$ cat config.mk
export PLATFORM = asap7
export DESIGN_NAME = iopipe_tx_chan_mux
export DESIGN_NICKNAME = d
export VERILOG_FILES = /design/src/rtl/iopipe_tx_chan_mux.sv
export SDC_FILE = /design/constraint.sdc
export NUM_CORES = 1
export LEC_CHECK = 0
export BUFFER_PORTS_ARGS = -buffer_cell BUFx2_ASAP7_75t_R
export CAP_MARGIN = 40
export CORE_AREA = 0.8 0.8 39.2 39.4
export CORNER = WC
export CTS_CLUSTER_DIAMETER = 10
export DETAILED_ROUTE_END_ITERATION = 10
export DIE_AREA = 0 0 40 40.2
export PLACE_DENSITY = 0.51
export REMOVE_ABC_BUFFERS = 1
export SLEW_MARGIN = 20
export SYNTH_ARGS = -nofsm -noshare
export SYNTH_HDL_FRONTEND = slang
export SYNTH_SLANG_ARGS = --single-unit
$ cat constraint.sdc
# times in ps, capacitances in fF
create_clock -name clk -period 1155 [get_ports clk]
set_input_delay 115.5 -clock clk [delete_from_list [all_inputs] [get_ports clk]]
set_output_delay 115.5 -clock clk [all_outputs]
set_load 1 [all_outputs]
$ cat src/rtl/iopipe_tx_chan_mux.sv
// -----------------------------------------------------------------------------
// iopipe_tx_chan_mux
//
// Egress multiplexer for the I/O-pipe path. Up to NUM_CHAN kernel write pipes
// present AVST beats; one channel at a time is granted round-robin and its
// beats are framed into a packet (sop/eop, channel ID) on a single AVST stream.
// A packet closes either when PKT_WORDS beats have been taken or when the
// granted source has been silent for IDLE_TIMEOUT cycles with a beat pending.
//
// Ports
//   clk         sole clock
//   reset_n     synchronous, active-low reset
//   in_valid    per-channel source valid            [NUM_CHAN]
//   in_data     per-channel data, chan i at [i*DATA_W +: DATA_W]
//   in_ready    per-channel ready, readyLatency 0   [NUM_CHAN]
//   tx_valid    egress valid
//   tx_data     egress data                         [DATA_W]
//   tx_sop      first beat of packet
//   tx_eop      last beat of packet
//   tx_chan     source channel of current packet    [CHAN_W]
//   tx_ready    egress ready, readyLatency 0
//   tx_pkt_cnt  packets emitted, wraps mod 2^32
// -----------------------------------------------------------------------------
module iopipe_tx_chan_mux #(
  parameter int NUM_CHAN     = 16,
  parameter int DATA_W       = 64,
  parameter int PKT_WORDS    = 8,
  parameter int IDLE_TIMEOUT = 32,
  parameter int CHAN_W       = $clog2(NUM_CHAN)
) (
  input  logic                       clk,
  input  logic                       reset_n,
  input  logic [NUM_CHAN-1:0]        in_valid,
  input  logic [NUM_CHAN*DATA_W-1:0] in_data,
  output logic [NUM_CHAN-1:0]        in_ready,
  output logic                       tx_valid,
  output logic [DATA_W-1:0]          tx_data,
  output logic                       tx_sop,
  output logic                       tx_eop,
  output logic [CHAN_W-1:0]          tx_chan,
  input  logic                       tx_ready,
  output logic [31:0]                tx_pkt_cnt
);

  typedef enum logic {S_IDLE, S_STREAM} state_t;

  localparam logic [7:0]      PKT_WORDS_C = 8'(PKT_WORDS);
  localparam logic [15:0]     TIMEOUT_C   = 16'(IDLE_TIMEOUT);
  localparam logic [CHAN_W:0] NUM_CHAN_C  = (CHAN_W+1)'(NUM_CHAN);
  localparam logic [CHAN_W-1:0] LAST_CHAN = CHAN_W'(NUM_CHAN - 1);

  state_t              state_q, state_d;
  logic [CHAN_W-1:0]   rr_ptr_q, rr_ptr_d;
  logic [CHAN_W-1:0]   chan_q, chan_d;
  logic [DATA_W-1:0]   hold_q, hold_d;
  logic                hold_v_q, hold_v_d;
  logic [7:0]          beat_cnt_q, beat_cnt_d;
  logic [15:0]         idle_cnt_q, idle_cnt_d;
  logic                closing_q, closing_d;
  logic                sop_pend_q, sop_pend_d;
  logic [31:0]         pkt_cnt_q, pkt_cnt_d;

  // Per-channel data unpacked so the granted channel can be selected by index.
  logic [DATA_W-1:0]   in_data_arr [NUM_CHAN];
  // Channel index visited at each search offset from rr_ptr, already wrapped.
  logic [CHAN_W:0]     wrap_idx [NUM_CHAN];

  logic                grant_found;
  logic [CHAN_W-1:0]   grant_idx;
  logic                in_valid_g;
  logic [DATA_W-1:0]   in_data_g;
  logic                rdy_g;
  logic                load;
  logic                len_done;
  logic                tx_accept;
  logic                eop_accept;

  for (genvar gi = 0; gi < NUM_CHAN; gi++) begin : g_chan
    logic [CHAN_W:0] sum;
    assign in_data_arr[gi] = in_data[gi*DATA_W +: DATA_W];
    assign sum             = {1'b0, rr_ptr_q} + (CHAN_W+1)'(gi);
    assign wrap_idx[gi]    = (sum >= NUM_CHAN_C) ? (sum - NUM_CHAN_C) : sum;
    assign in_ready[gi]    = rdy_g && (chan_q == CHAN_W'(gi));
  end

  // Round-robin search: walk offsets from the far end down so the smallest
  // offset from rr_ptr with a valid source wins.
  always_comb begin
    grant_found = 1'b0;
    grant_idx   = '0;
    for (int k = NUM_CHAN - 1; k >= 0; k--) begin
      if (in_valid[wrap_idx[k][CHAN_W-1:0]]) begin
        grant_found = 1'b1;
        grant_idx   = wrap_idx[k][CHAN_W-1:0];
      end
    end
  end

  assign in_valid_g = in_valid[chan_q];
  assign in_data_g  = in_data_arr[chan_q];
  assign len_done   = (beat_cnt_q == PKT_WORDS_C);

  assign rdy_g      = (state_q == S_STREAM) && !closing_q &&
                      (beat_cnt_q < PKT_WORDS_C) && (!hold_v_q || tx_ready);
  assign load       = in_valid_g && rdy_g;

  // A held beat is only offered when its eop status is known: either the
  // packet is closing, or another beat is already waiting behind it.
  assign tx_valid   = hold_v_q && (len_done || closing_q || in_valid_g);
  assign tx_eop     = hold_v_q && (len_done || closing_q);
  assign tx_sop     = sop_pend_q && tx_valid;
  assign tx_data    = hold_q;
  assign tx_chan    = chan_q;
  assign tx_pkt_cnt = pkt_cnt_q;

  assign tx_accept  = tx_valid && tx_ready;
  assign eop_accept = tx_accept && tx_eop;

  always_comb begin
    state_d    = state_q;
    rr_ptr_d   = rr_ptr_q;
    chan_d     = chan_q;
    hold_d     = hold_q;
    hold_v_d   = hold_v_q;
    beat_cnt_d = beat_cnt_q;
    idle_cnt_d = idle_cnt_q;
    closing_d  = closing_q;
    sop_pend_d = sop_pend_q;
    pkt_cnt_d  = pkt_cnt_q;
    case (state_q)
      S_IDLE: begin
        if (grant_found) begin
          chan_d     = grant_idx;
          rr_ptr_d   = (grant_idx == LAST_CHAN) ? '0 : grant_idx + 1'b1;
          sop_pend_d = 1'b1;
          state_d    = S_STREAM;
        end
      end
      S_STREAM: begin
        if (load) begin
          hold_d     = in_data_g;
          hold_v_d   = 1'b1;
          beat_cnt_d = beat_cnt_q + 8'd1;
          idle_cnt_d = '0;
        end else if (hold_v_q && !in_valid_g && !closing_q) begin
          // Closing is raised one cycle after the count reaches the limit,
          // so a beat arriving in that cycle still extends the packet.
          if (idle_cnt_q == TIMEOUT_C) closing_d = 1'b1;
          else                         idle_cnt_d = idle_cnt_q + 16'd1;
        end
        if (tx_accept) sop_pend_d = 1'b0;
        if (eop_accept) begin
          hold_v_d   = 1'b0;
          beat_cnt_d = '0;
          closing_d  = 1'b0;
          idle_cnt_d = '0;
          pkt_cnt_d  = pkt_cnt_q + 32'd1;
          state_d    = S_IDLE;
        end
      end
      default: state_d = S_IDLE;
    endcase
  end

  always_ff @(posedge clk) begin
    if (!reset_n) begin
      state_q    <= S_IDLE;
      rr_ptr_q   <= '0;
      chan_q     <= '0;
      hold_q     <= '0;
      hold_v_q   <= 1'b0;
      beat_cnt_q <= '0;
      idle_cnt_q <= '0;
      closing_q  <= 1'b0;
      sop_pend_q <= 1'b0;
      pkt_cnt_q  <= '0;
    end else begin
      state_q    <= state_d;
      rr_ptr_q   <= rr_ptr_d;
      chan_q     <= chan_d;
      hold_q     <= hold_d;
      hold_v_q   <= hold_v_d;
      beat_cnt_q <= beat_cnt_d;
      idle_cnt_q <= idle_cnt_d;
      closing_q  <= closing_d;
      sop_pend_q <= sop_pend_d;
      pkt_cnt_q  <= pkt_cnt_d;
    end
  end

endmodule

==> metrics, run 1 <==
kind of critical path=reg2reg; fmax=1.00 GHz; Startpoint Class=flop; Cell Chain, Critical Path=AND4x1 -> AND5x1 -> OAI21x1 -> OR4x1 -> OR4x1 -> OR5x1 -> OR4x1 -> OR5x1 -> OR5x1 -> OR5x1 -> XNOR2x1 -> AND2x2; PwrDens=4090 nW/um^2; max-slew violations=0; initial core utilization=around a fifth; synthesis-to-layout area growth=27.4%; M4 wire length=between 1500 and 2000 um; Core ar.=1470 um^2; Mean Syn Cell Area=0.0937 um^2; Die ar.=1610 um^2; Remaining DRCs=0; Die Y=40.2 um; Pwr Total=0.00160 W; CP most frequent cell=OR5x1; CTS tree=built; CP Capture Type=flop; status=complete, no violations; top layer in use=M6; M3 wire len=6490 um; Post-CTS Setup Bufs=0; Reg clk slew, reported paths=20 ps; Worst Tran Pin Value=~270 ps; critical-path cell with the highest stage delay=OR5x1; DRT iter0 DRCs=832; Resized cells post-CTS=0; R2R Setup Slk=about 160 ps; Final Skew=16.4 ps; Chip Width=40 um; largest net degree at the start of global routing=96; first-pass GRT wire length=19800 um; peak fanout along the critical path=9; Rows=142; final WL=14600 um; nets=5211; required time of the critical path=1274 ps; Clk Latency, worst-skew pair=125 ps; pre-CTS WS=between 150 and 200 ps; Synth cell types=35; Post-Syn Instances=3283; DP Area=383 um^2; flops & latches, synth=between 100 and 150; Worst VDD drop=1.18 mV; Clock Sinks=132; synthesized area=308 um^2; worst hold path type=in2reg; Post-synth ARST share=0%; M2 WL=slightly above 5000 um; vias in the first global route=30300; hold_buf cts=0; drt via density=roughly 7.5; unrepaired setup endpoints after global routing=false; Top Ports=1162; Most used DFF post-synth=DFFHQNx1; vias=33800; Max Cap Violations=0; final setup fails=0; sequential-to-total area share from yosys stat=12.5%; CP Data Arrival Time=roughly 1100 ps; Detailed Routing Iterations Pass 1=5; Final Hold Fails=0; DP HPWL=11900 um; final core occ=about a quarter; clock buffer depth=2; H-tree Lvls=4; gr usage total=10.4%; Final Cell Area=392 um^2; Slew HR=16.5%; yosys warns=1; final clock period utilization by the worst path=86.2%; worst setup margin=between 150 and 200 ps; total grt overflow=0; Inserted Clock Buffers=17; port buffer count=about 1200; clock root buffer=BUFx8; leakage=4520 nW; Slowest Stage Delay on Critical Path=~110 ps; global placement routability congestion=0.627; antenna viol nets, final=0; WL/cell=~3.2 um; n_diodes=0; share of cells above drive strength 1=48.4%; minimum clock period=996 ps
-- cell type report --
cell class / count / area (um^2)
clock buffers: 20 / 6.39
clock inverters: 12 / 2.07
fillers: 7512 / 1080
inverters: 650 / 28.6
multi-input cells: 2158 / 216
flip-flops and latches: 132 / 38.6
well taps: 356 / 10.4
repair buffers: 1209 / 90.2
-- per-layer routing --
layer / GRT usage (%) / vias up
M3: 19.7 / 2568
M4: 6.17 / 728
M1: - / 12800
M5: 4.35 / 4
M2: 20.9 / 17800
M6: 0 / 0
M7: 0 / -
-- metrics by stage --
step	TNS, ps	hold slack, ps	cells
finish	0	75.0	4537
global route	0	68.1	4537
CTS	0	63.0	4535
detailed placement	0	79.4	4503
global placement	0	80.0	4502
floorplan	-702569	76.6	2940
-- state kept, by name, indices dropped and copies added (netlist names) --
name,count
rr_ptr_q,4
beat_cnt_q,8
state_q,1
hold_v_q,1
tx_chan,4
sop_pend_q,1
tx_pkt_cnt,32
idle_cnt_q,16
closing_q,1
tx_data,64
-- worst paths after layout --
path,from,cells past startpoint,end
worst min register to register,beat_cnt_q[7],1,beat_cnt_q[7]
worst max register to register,beat_cnt_q[4],12,tx_pkt_cnt[31]
worst max-delay path,beat_cnt_q[4],12,tx_pkt_cnt[31]
worst min-delay path,tx_ready,4,sop_pend_q
-- cells in the final DEF, fill, tap and decap left out, types with 64 or more instances in the layout --
master	instances
AND2x2	64
AND3x1	183
AO21x1	102
BUFx2	1168
DFFHQNx1	127
INVx1	647
NAND2x1	575
NOR2x1	85
OA211x2	616
OR3x1	315
-- cell families after synthesis --
kind of cell              after synthesis  synth area share [%]
AOI/OAI and AO/OA                     815                  30.3
xor gates and xnor gates               40                  2.09
and+or+nand+nor                      1303                  37.7
buffers and inverters                 993                  17.4
DFF                                   132                  12.5
-- power by group --
| part | internal [W] | switching, W | total [W] |
|---|---|---|---|
| sequential | 0.000152 | 0.0000232 | 0.000175 |
| combinational | 0.000626 | 0.000634 | 0.00126 |
| clock | 0.000101 | 0.0000618 | 0.000163 |
-- synth_stat cells (13+ instances only) --
master,number,area share (%)
NAND2x1,575,16
OR5x1,13,0.49
BUFx2,343,8.1
OR4x1,16,0.53
XNOR2x2,32,1.7
OA21x2,28,0.93
OR2x2,20,0.57
OAI21x1,17,0.64
AND3x1,183,5.2
AO21x1,102,2.9
OA211x2,616,23
OR3x1,315,9.0
NOR2x1,85,2.4
AND2x2,64,1.8
INVx1,650,9.2
DFFHQNx1,132,13
-- worst max-delay path, delay by kind of cell, from the launching register on --
| kind | cells | cell delay, ps |
|---|---|---|
| and+or+nand+nor | 10 | 838 |
| DFF | 1 | 84 |
| AOI/OAI and AO/OA | 1 | 26 |
| xor gates and xnor gates | 1 | 37 |
Power figures use the tool's default switching activity.
==> run 2, diff against run 1 <==
PLACE_DENSITY = 0.48   (was 0.51)
==> metrics, run 2 (synthesis gave the netlist of run 1 again) <==
status=complete, no violations; R2R depth=12 (unchanged); clock buffer depth=2 (unchanged); Worst VDD drop=1.66 mV (+41%); Clk Latency, worst-skew pair=133 ps (+8 ps); Reg clk slew, reported paths=20 ps (about the same); Largest register FFs=64 (unchanged); antenna viol nets, final=0 (unchanged); M3 wire len=6440 um (-0.85%); multi-input logic area=216 um^2 (unchanged); Max Cap Violations=0 (unchanged); Remaining DRCs=0 (unchanged); vias=33900 (+0.13%); peak fanout along the critical path=9 (unchanged); DP Area=383 um^2 (about the same); WL/cell=3.24 um (+0.87%); Core ar.=1470 um^2 (unchanged); clock root buffer=BUFx8; grt M4 use=6.15% (-0.019 points); required time of the critical path=1275 ps (+2 ps); Final Cell Area=397 um^2 (+1.3%); synthesis-to-layout area growth=29.1%; Detailed Routing Iterations Pass 1=4 (-1); largest net degree at the start of global routing=103 (+7.3%); DRT iter0 DRCs=832 (unchanged); Clock Sinks=132 (unchanged); CP Data Arrival Time=1122 ps (+7 ps); vias in the first global route=30500 (+0.71%); Setup TNS=0 ps (unchanged); M4 wire length=1980 um (+1.8%); Inserted Clock Buffers=17 (unchanged); global placement routability congestion=0.616 (-1.6%); hold_buf cts=0 (unchanged); Final Skew=24.4 ps (+7.98 ps); Resized cells post-CTS=0 (unchanged); nets=5229 (+0.35%); Top Ports=1162 (unchanged); first-pass GRT wire length=20000 um (+1.3%); most frequent cells in the layout=BUFx2 (1175), INVx1 (647), OA211x2 (616); CTS tree=built; M3 usage=19.5% (-0.17 points); CP Capture Type=flop; minimum clock period=1002 ps (+5.74 ps); port buffer count=1161 (unchanged); Die ar.=1610 um^2 (unchanged); Seq. cell area=38.6 um^2 (unchanged); Startpoint Class=flop; gr busiest metal=M2; H-tree Lvls=4 (unchanged); commonest non-fill, non-tap cell in the layout=BUFx2; Worst Tran Pin Value=268 ps (+1.07 ps); M2 WL=5250 um (+2.7%); Slew HR=16.1% (-0.33 points); Post-CTS Setup Bufs=0 (unchanged); Hold Path Depth=4 (unchanged); initial core utilization=20.9% (unchanged); n_diodes=0 (unchanged); unrepaired setup endpoints after global routing=false; DP HPWL=11900 um (+0.40%); fill count=7569 (+0.76%); drt via density=7.44 (-0.27%); fmax=0.998 GHz (-0.57%); final WL=14800 um (+1.3%); total grt overflow=0 (unchanged); kind of critical path=reg2reg; Rows=142 (unchanged); Die Y=40.2 um (unchanged); final setup fails=0 (unchanged); leakage=4640 nW (+2.6%); share of cells above drive strength 1=48.6% (+0.22 points); PwrDens=4130 nW/um^2 (+1.1%); worst hold path type=in2reg; Final Hold Fails=0 (unchanged); max-slew violations=0 (unchanged); gr usage total=10.5% (+0.15 points); GR Util M2=21.5% (+0.66 points); Chip Width=40 um (unchanged); final clock period utilization by the worst path=86.7% (+0.50 points)
[run 2: critical path, stage by stage, from the launching register on]
cell and delay [ps]:
DFFHQNx1 84, AND4x1 57, AND5x1 75, OAI21x1 27
OR4x1 83, OR4x1 82, OR5x1 105, OR4x1 103
OR5x1 107, OR5x1 105, OR5x1 92, XNOR2x1 37
AND2x2 30
[run 2: worst paths after layout]
kind / slack [ps] / end / from
max: 153 / tx_pkt_cnt[31] / beat_cnt_q[6]
min reg2reg: 81 / beat_cnt_q[4] / beat_cnt_q[4]
max reg2reg: 153 / tx_pkt_cnt[31] / beat_cnt_q[6]
min: 66 / sop_pend_q / tx_ready
[run 2: metrics by stage]
stage,utilization [%],setup WS (ps),cells,hold slack [ps],total power [W]
6_report,27.0,153,4555,65.9,0.00164
5_1_grt,27.0,121,4555,56.3,0.00171
4_1_cts,26.7,158,4537,57.8,0.00162
3_5_place_dp,26.0,152,4505,80.4,0.00144
3_3_place_gp,26.0,155,4503,81.5,0.00143
2_1_floorplan,-,-6639,2940,76.6,0.00122
[run 2: report_power, final]
group          internal, W  switching (W)  leakage, nW
Clock             0.000114      0.0000618          180
Sequential        0.000152      0.0000189          353
Combinational     0.000649       0.000641         4110
[run 2: cell type report]
class	count	share of cell area (%)
Multi-Input combinational cell	2158	54.3
Sequential cell	132	9.72
Clock buffer	23	1.86
Inverter	650	7.19
Tap cell	356	2.61
Timing Repair Buffer	1227	23.8
Clock inverter	9	0.514
[run 2: metal layers]
metal,part of all wire (%),vias to the layer above
M1,-,12800
M2,36,17800
M3,44,2589
M4,13,739
M5,7.5,16
M6,0.0068,4
M7,0.020,-
==> run 3, diff against run 2 <==
CELL_PAD_IN_SITES_DETAIL_PLACEMENT = 0   (was unset)
CELL_PAD_IN_SITES_GLOBAL_PLACEMENT = 2   (was unset)
CORE_AREA = 0.8 0.8 38.5 38.7   (was 0.8 0.8 39.2 39.4)
DIE_AREA = 0 0 39.3 39.5   (was 0 0 40 40.2)
PLACE_DENSITY = 0.75   (was 0.48)
RECOVER_POWER = 25   (was unset)
==> metrics, run 3 (synthesis gave the netlist of run 1 again) <==
R2R Setup Slk=160 ps (+7 ps); leakage=4490 nW (-3.3%); Largest register FFs=64 (unchanged); minimum clock period=995 ps (-6.76 ps); clock root buffer=BUFx8; pre-CTS WS=169 ps (+16.6 ps); Worst VDD drop=1.80 mV (+8.9%); final setup fails=0 (unchanged); vias in the first global route=30100 (-1.3%); first-pass GRT wire length=19900 um (-0.49%); worst reg2reg path endpoint=tx_pkt_cnt[31]; Die ar.=1550 um^2 (-3.5%); Slowest Stage Delay on Critical Path=108 ps (+2 ps); M2 WL=5220 um (-0.63%); DRT iter0 DRCs=812 (-2.4%); clock buffer depth=2 (unchanged); Clk Latency, worst-skew pair=123 ps (-11 ps); Clock Sinks=132 (unchanged); DP HPWL=12100 um (+1.9%); Inserted Clock Buffers=17 (unchanged); nets=5210 (-0.36%); Max Cap Violations=0 (unchanged); port buffer count=1161 (unchanged); R2R depth=12 (unchanged); P_int=0.000863 W (-5.6%); Top Ports=1162 (unchanged); CP most frequent cell=OR5x1; Reg power frac=11.2% (+0.8 points); Resized cells post-CTS=0 (unchanged); Startpoint Class=flop; CP Data Arrival Time=1106 ps (-16 ps); Detailed Routing Iterations Pass 1=5 (+1); peak fanout along the critical path=9 (unchanged); clock share of power=9.5% (-1.2 points); initial core utilization=21.6% (+0.69 points); Post-CTS Setup Bufs=0 (unchanged); Hold EP=tx_pkt_cnt[1]; final core occ=27.5% (+0.44 points); commonest non-fill, non-tap cell in the layout=BUFx2; Slew HR=13.3% (-2.8 points); PwrDens=4040 nW/um^2 (-2.1%); CP Capture Type=flop; sw power=0.000712 W (-1.4%); Die Y=39.5 um (-1.7%); antenna viol nets, final=0 (unchanged); combinational power share=79.3% (+0.4 points); most frequent cells in the layout=BUFx2 (1171), INVx1 (647), OA211x2 (616); drt via density=7.34 (-1.3%); Rows=140 (-1.4%); kind of critical path=reg2reg; Hold Path Depth=2 (-2); CTS tree=built; Non-Filler Instances=4530 (-0.55%); largest net degree at the start of global routing=83 (-19%); WL/cell=3.26 um (+0.46%); Remaining DRCs=0 (unchanged); total grt overflow=0 (unchanged); hold path startpoint=reset_n; switching share of power=45.1% (+1.1 points); Pwr Total=0.00158 W (-3.7%); hold_buf cts=0 (unchanged); Final Skew=14.3 ps (-10.1 ps); Chip Width=39.3 um (-1.8%); required time of the critical path=1266 ps (-10 ps); fmax=1.01 GHz (+0.68%); global placement routability congestion=0.600 (-2.6%); WHS=77.2 ps (+11.3 ps); Core ar.=1420 um^2 (-3.2%); unrepaired setup endpoints after global routing=false; M3 wire len=5870 um (-8.8%); vias=33300 (-1.9%); H-tree Lvls=4 (unchanged); max-slew violations=0 (unchanged); gr usage total=10.9% (+0.33 points); Cell Chain, Critical Path=AND4x1 -> AND5x1 -> OAI21x1 -> OR4x1 -> OR4x1 -> OR5x1 -> OR4x1 -> OR5x1 -> OR5x1 -> OR5x1 -> XNOR2x1 -> AND2x2; final clock period utilization by the worst path=86.1% (-0.59 points); critical-path cell with the highest stage delay=OR5x1; Worst R2R Start=beat_cnt_q[4]; status=complete, no violations; # placed instances=4498 (-0.16%); Final Hold Fails=0 (unchanged); share of cells above drive strength 1=48.4% (-0.25 points); synthesis-to-layout area growth=27.0%; Reg clk slew, reported paths=21 ps (about the same); final WL=14800 um (about the same); worst setup margin=160 ps (+6.76 ps); Worst Tran Pin Value=277 ps (+9.12 ps); n_diodes=0 (unchanged); M4 wire length=2150 um (+9.1%); worst hold path type=in2reg
## run 3: changes by cell type in the layout (fill, tap and decap cells not counted), sizes merged
cell | before | now
BUF | 1250 | 1227
INV | 654 | 657
## run 3: per-stage QoR
stage | setup TNS [ps] | instance area (um^2)
after floorplan | -702569 | 283
after global placement | 0 | 382
after detailed placement | 0 | 382
after CTS | 0 | 390
after global routing | 0 | 391
final | 0 | 391
## run 3: how the worst max path moves through the flow
| stage | slack [ps] | depth (start not counted) | end | start |
|---|---|---|---|---|
| after floorplan | -6639 | 11 | idle_cnt_q[10] | tx_chan[1] |
| after global placement | 164 | 12 | tx_pkt_cnt[31] | beat_cnt_q[5] |
| after detailed placement | 169 | 12 | tx_pkt_cnt[31] | beat_cnt_q[5] |
| after CTS | 168 | 12 | tx_pkt_cnt[31] | beat_cnt_q[4] |
| after global routing | 140 | 12 | tx_pkt_cnt[31] | beat_cnt_q[6] |
| final | 160 | 12 | tx_pkt_cnt[31] | beat_cnt_q[4] |
## run 3: layer usage
layer / global-route usage [%] / vias up / share of wire (%)
M7: 0 / - / 0
M6: 0 / 2 / 0.014
M5: 6.54 / 10 / 10
M4: 7.27 / 795 / 15
M3: 18.3 / 2385 / 40
M2: 22.1 / 17300 / 35
M1: - / 12800 / -
## run 3: worst max-delay path: cells and delay by family, from the launching register on
family | cells | cell delay (ps)
and+or+nand+nor | 10 | 832
DFF | 1 | 85
xor gates and xnor gates | 1 | 38
AOI/OAI and AO/OA | 1 | 26
## run 3: power by group through the flow
stage	Clock (W)	Combinational (W)	Sequential [W]
after CTS	0.000154	0.00125	0.000178
final	0.000150	0.00125	0.000177
after global placement	0	0.00125	0.000182
after detailed placement	0	0.00125	0.000182
after global routing	0.000158	0.00131	0.000180
after floorplan	0	0.00101	0.000216
## run 3: area by class of cell
type,instances,area (um^2)
Fill cell,7498,1030
Multi-Input combinational cell,2158,216
Timing Repair Buffer,1208,89.5
Sequential cell,132,38.6
Inverter,650,28.6
Tap cell,351,10.2
Clock buffer,19,5.63
Clock inverter,12,2.42
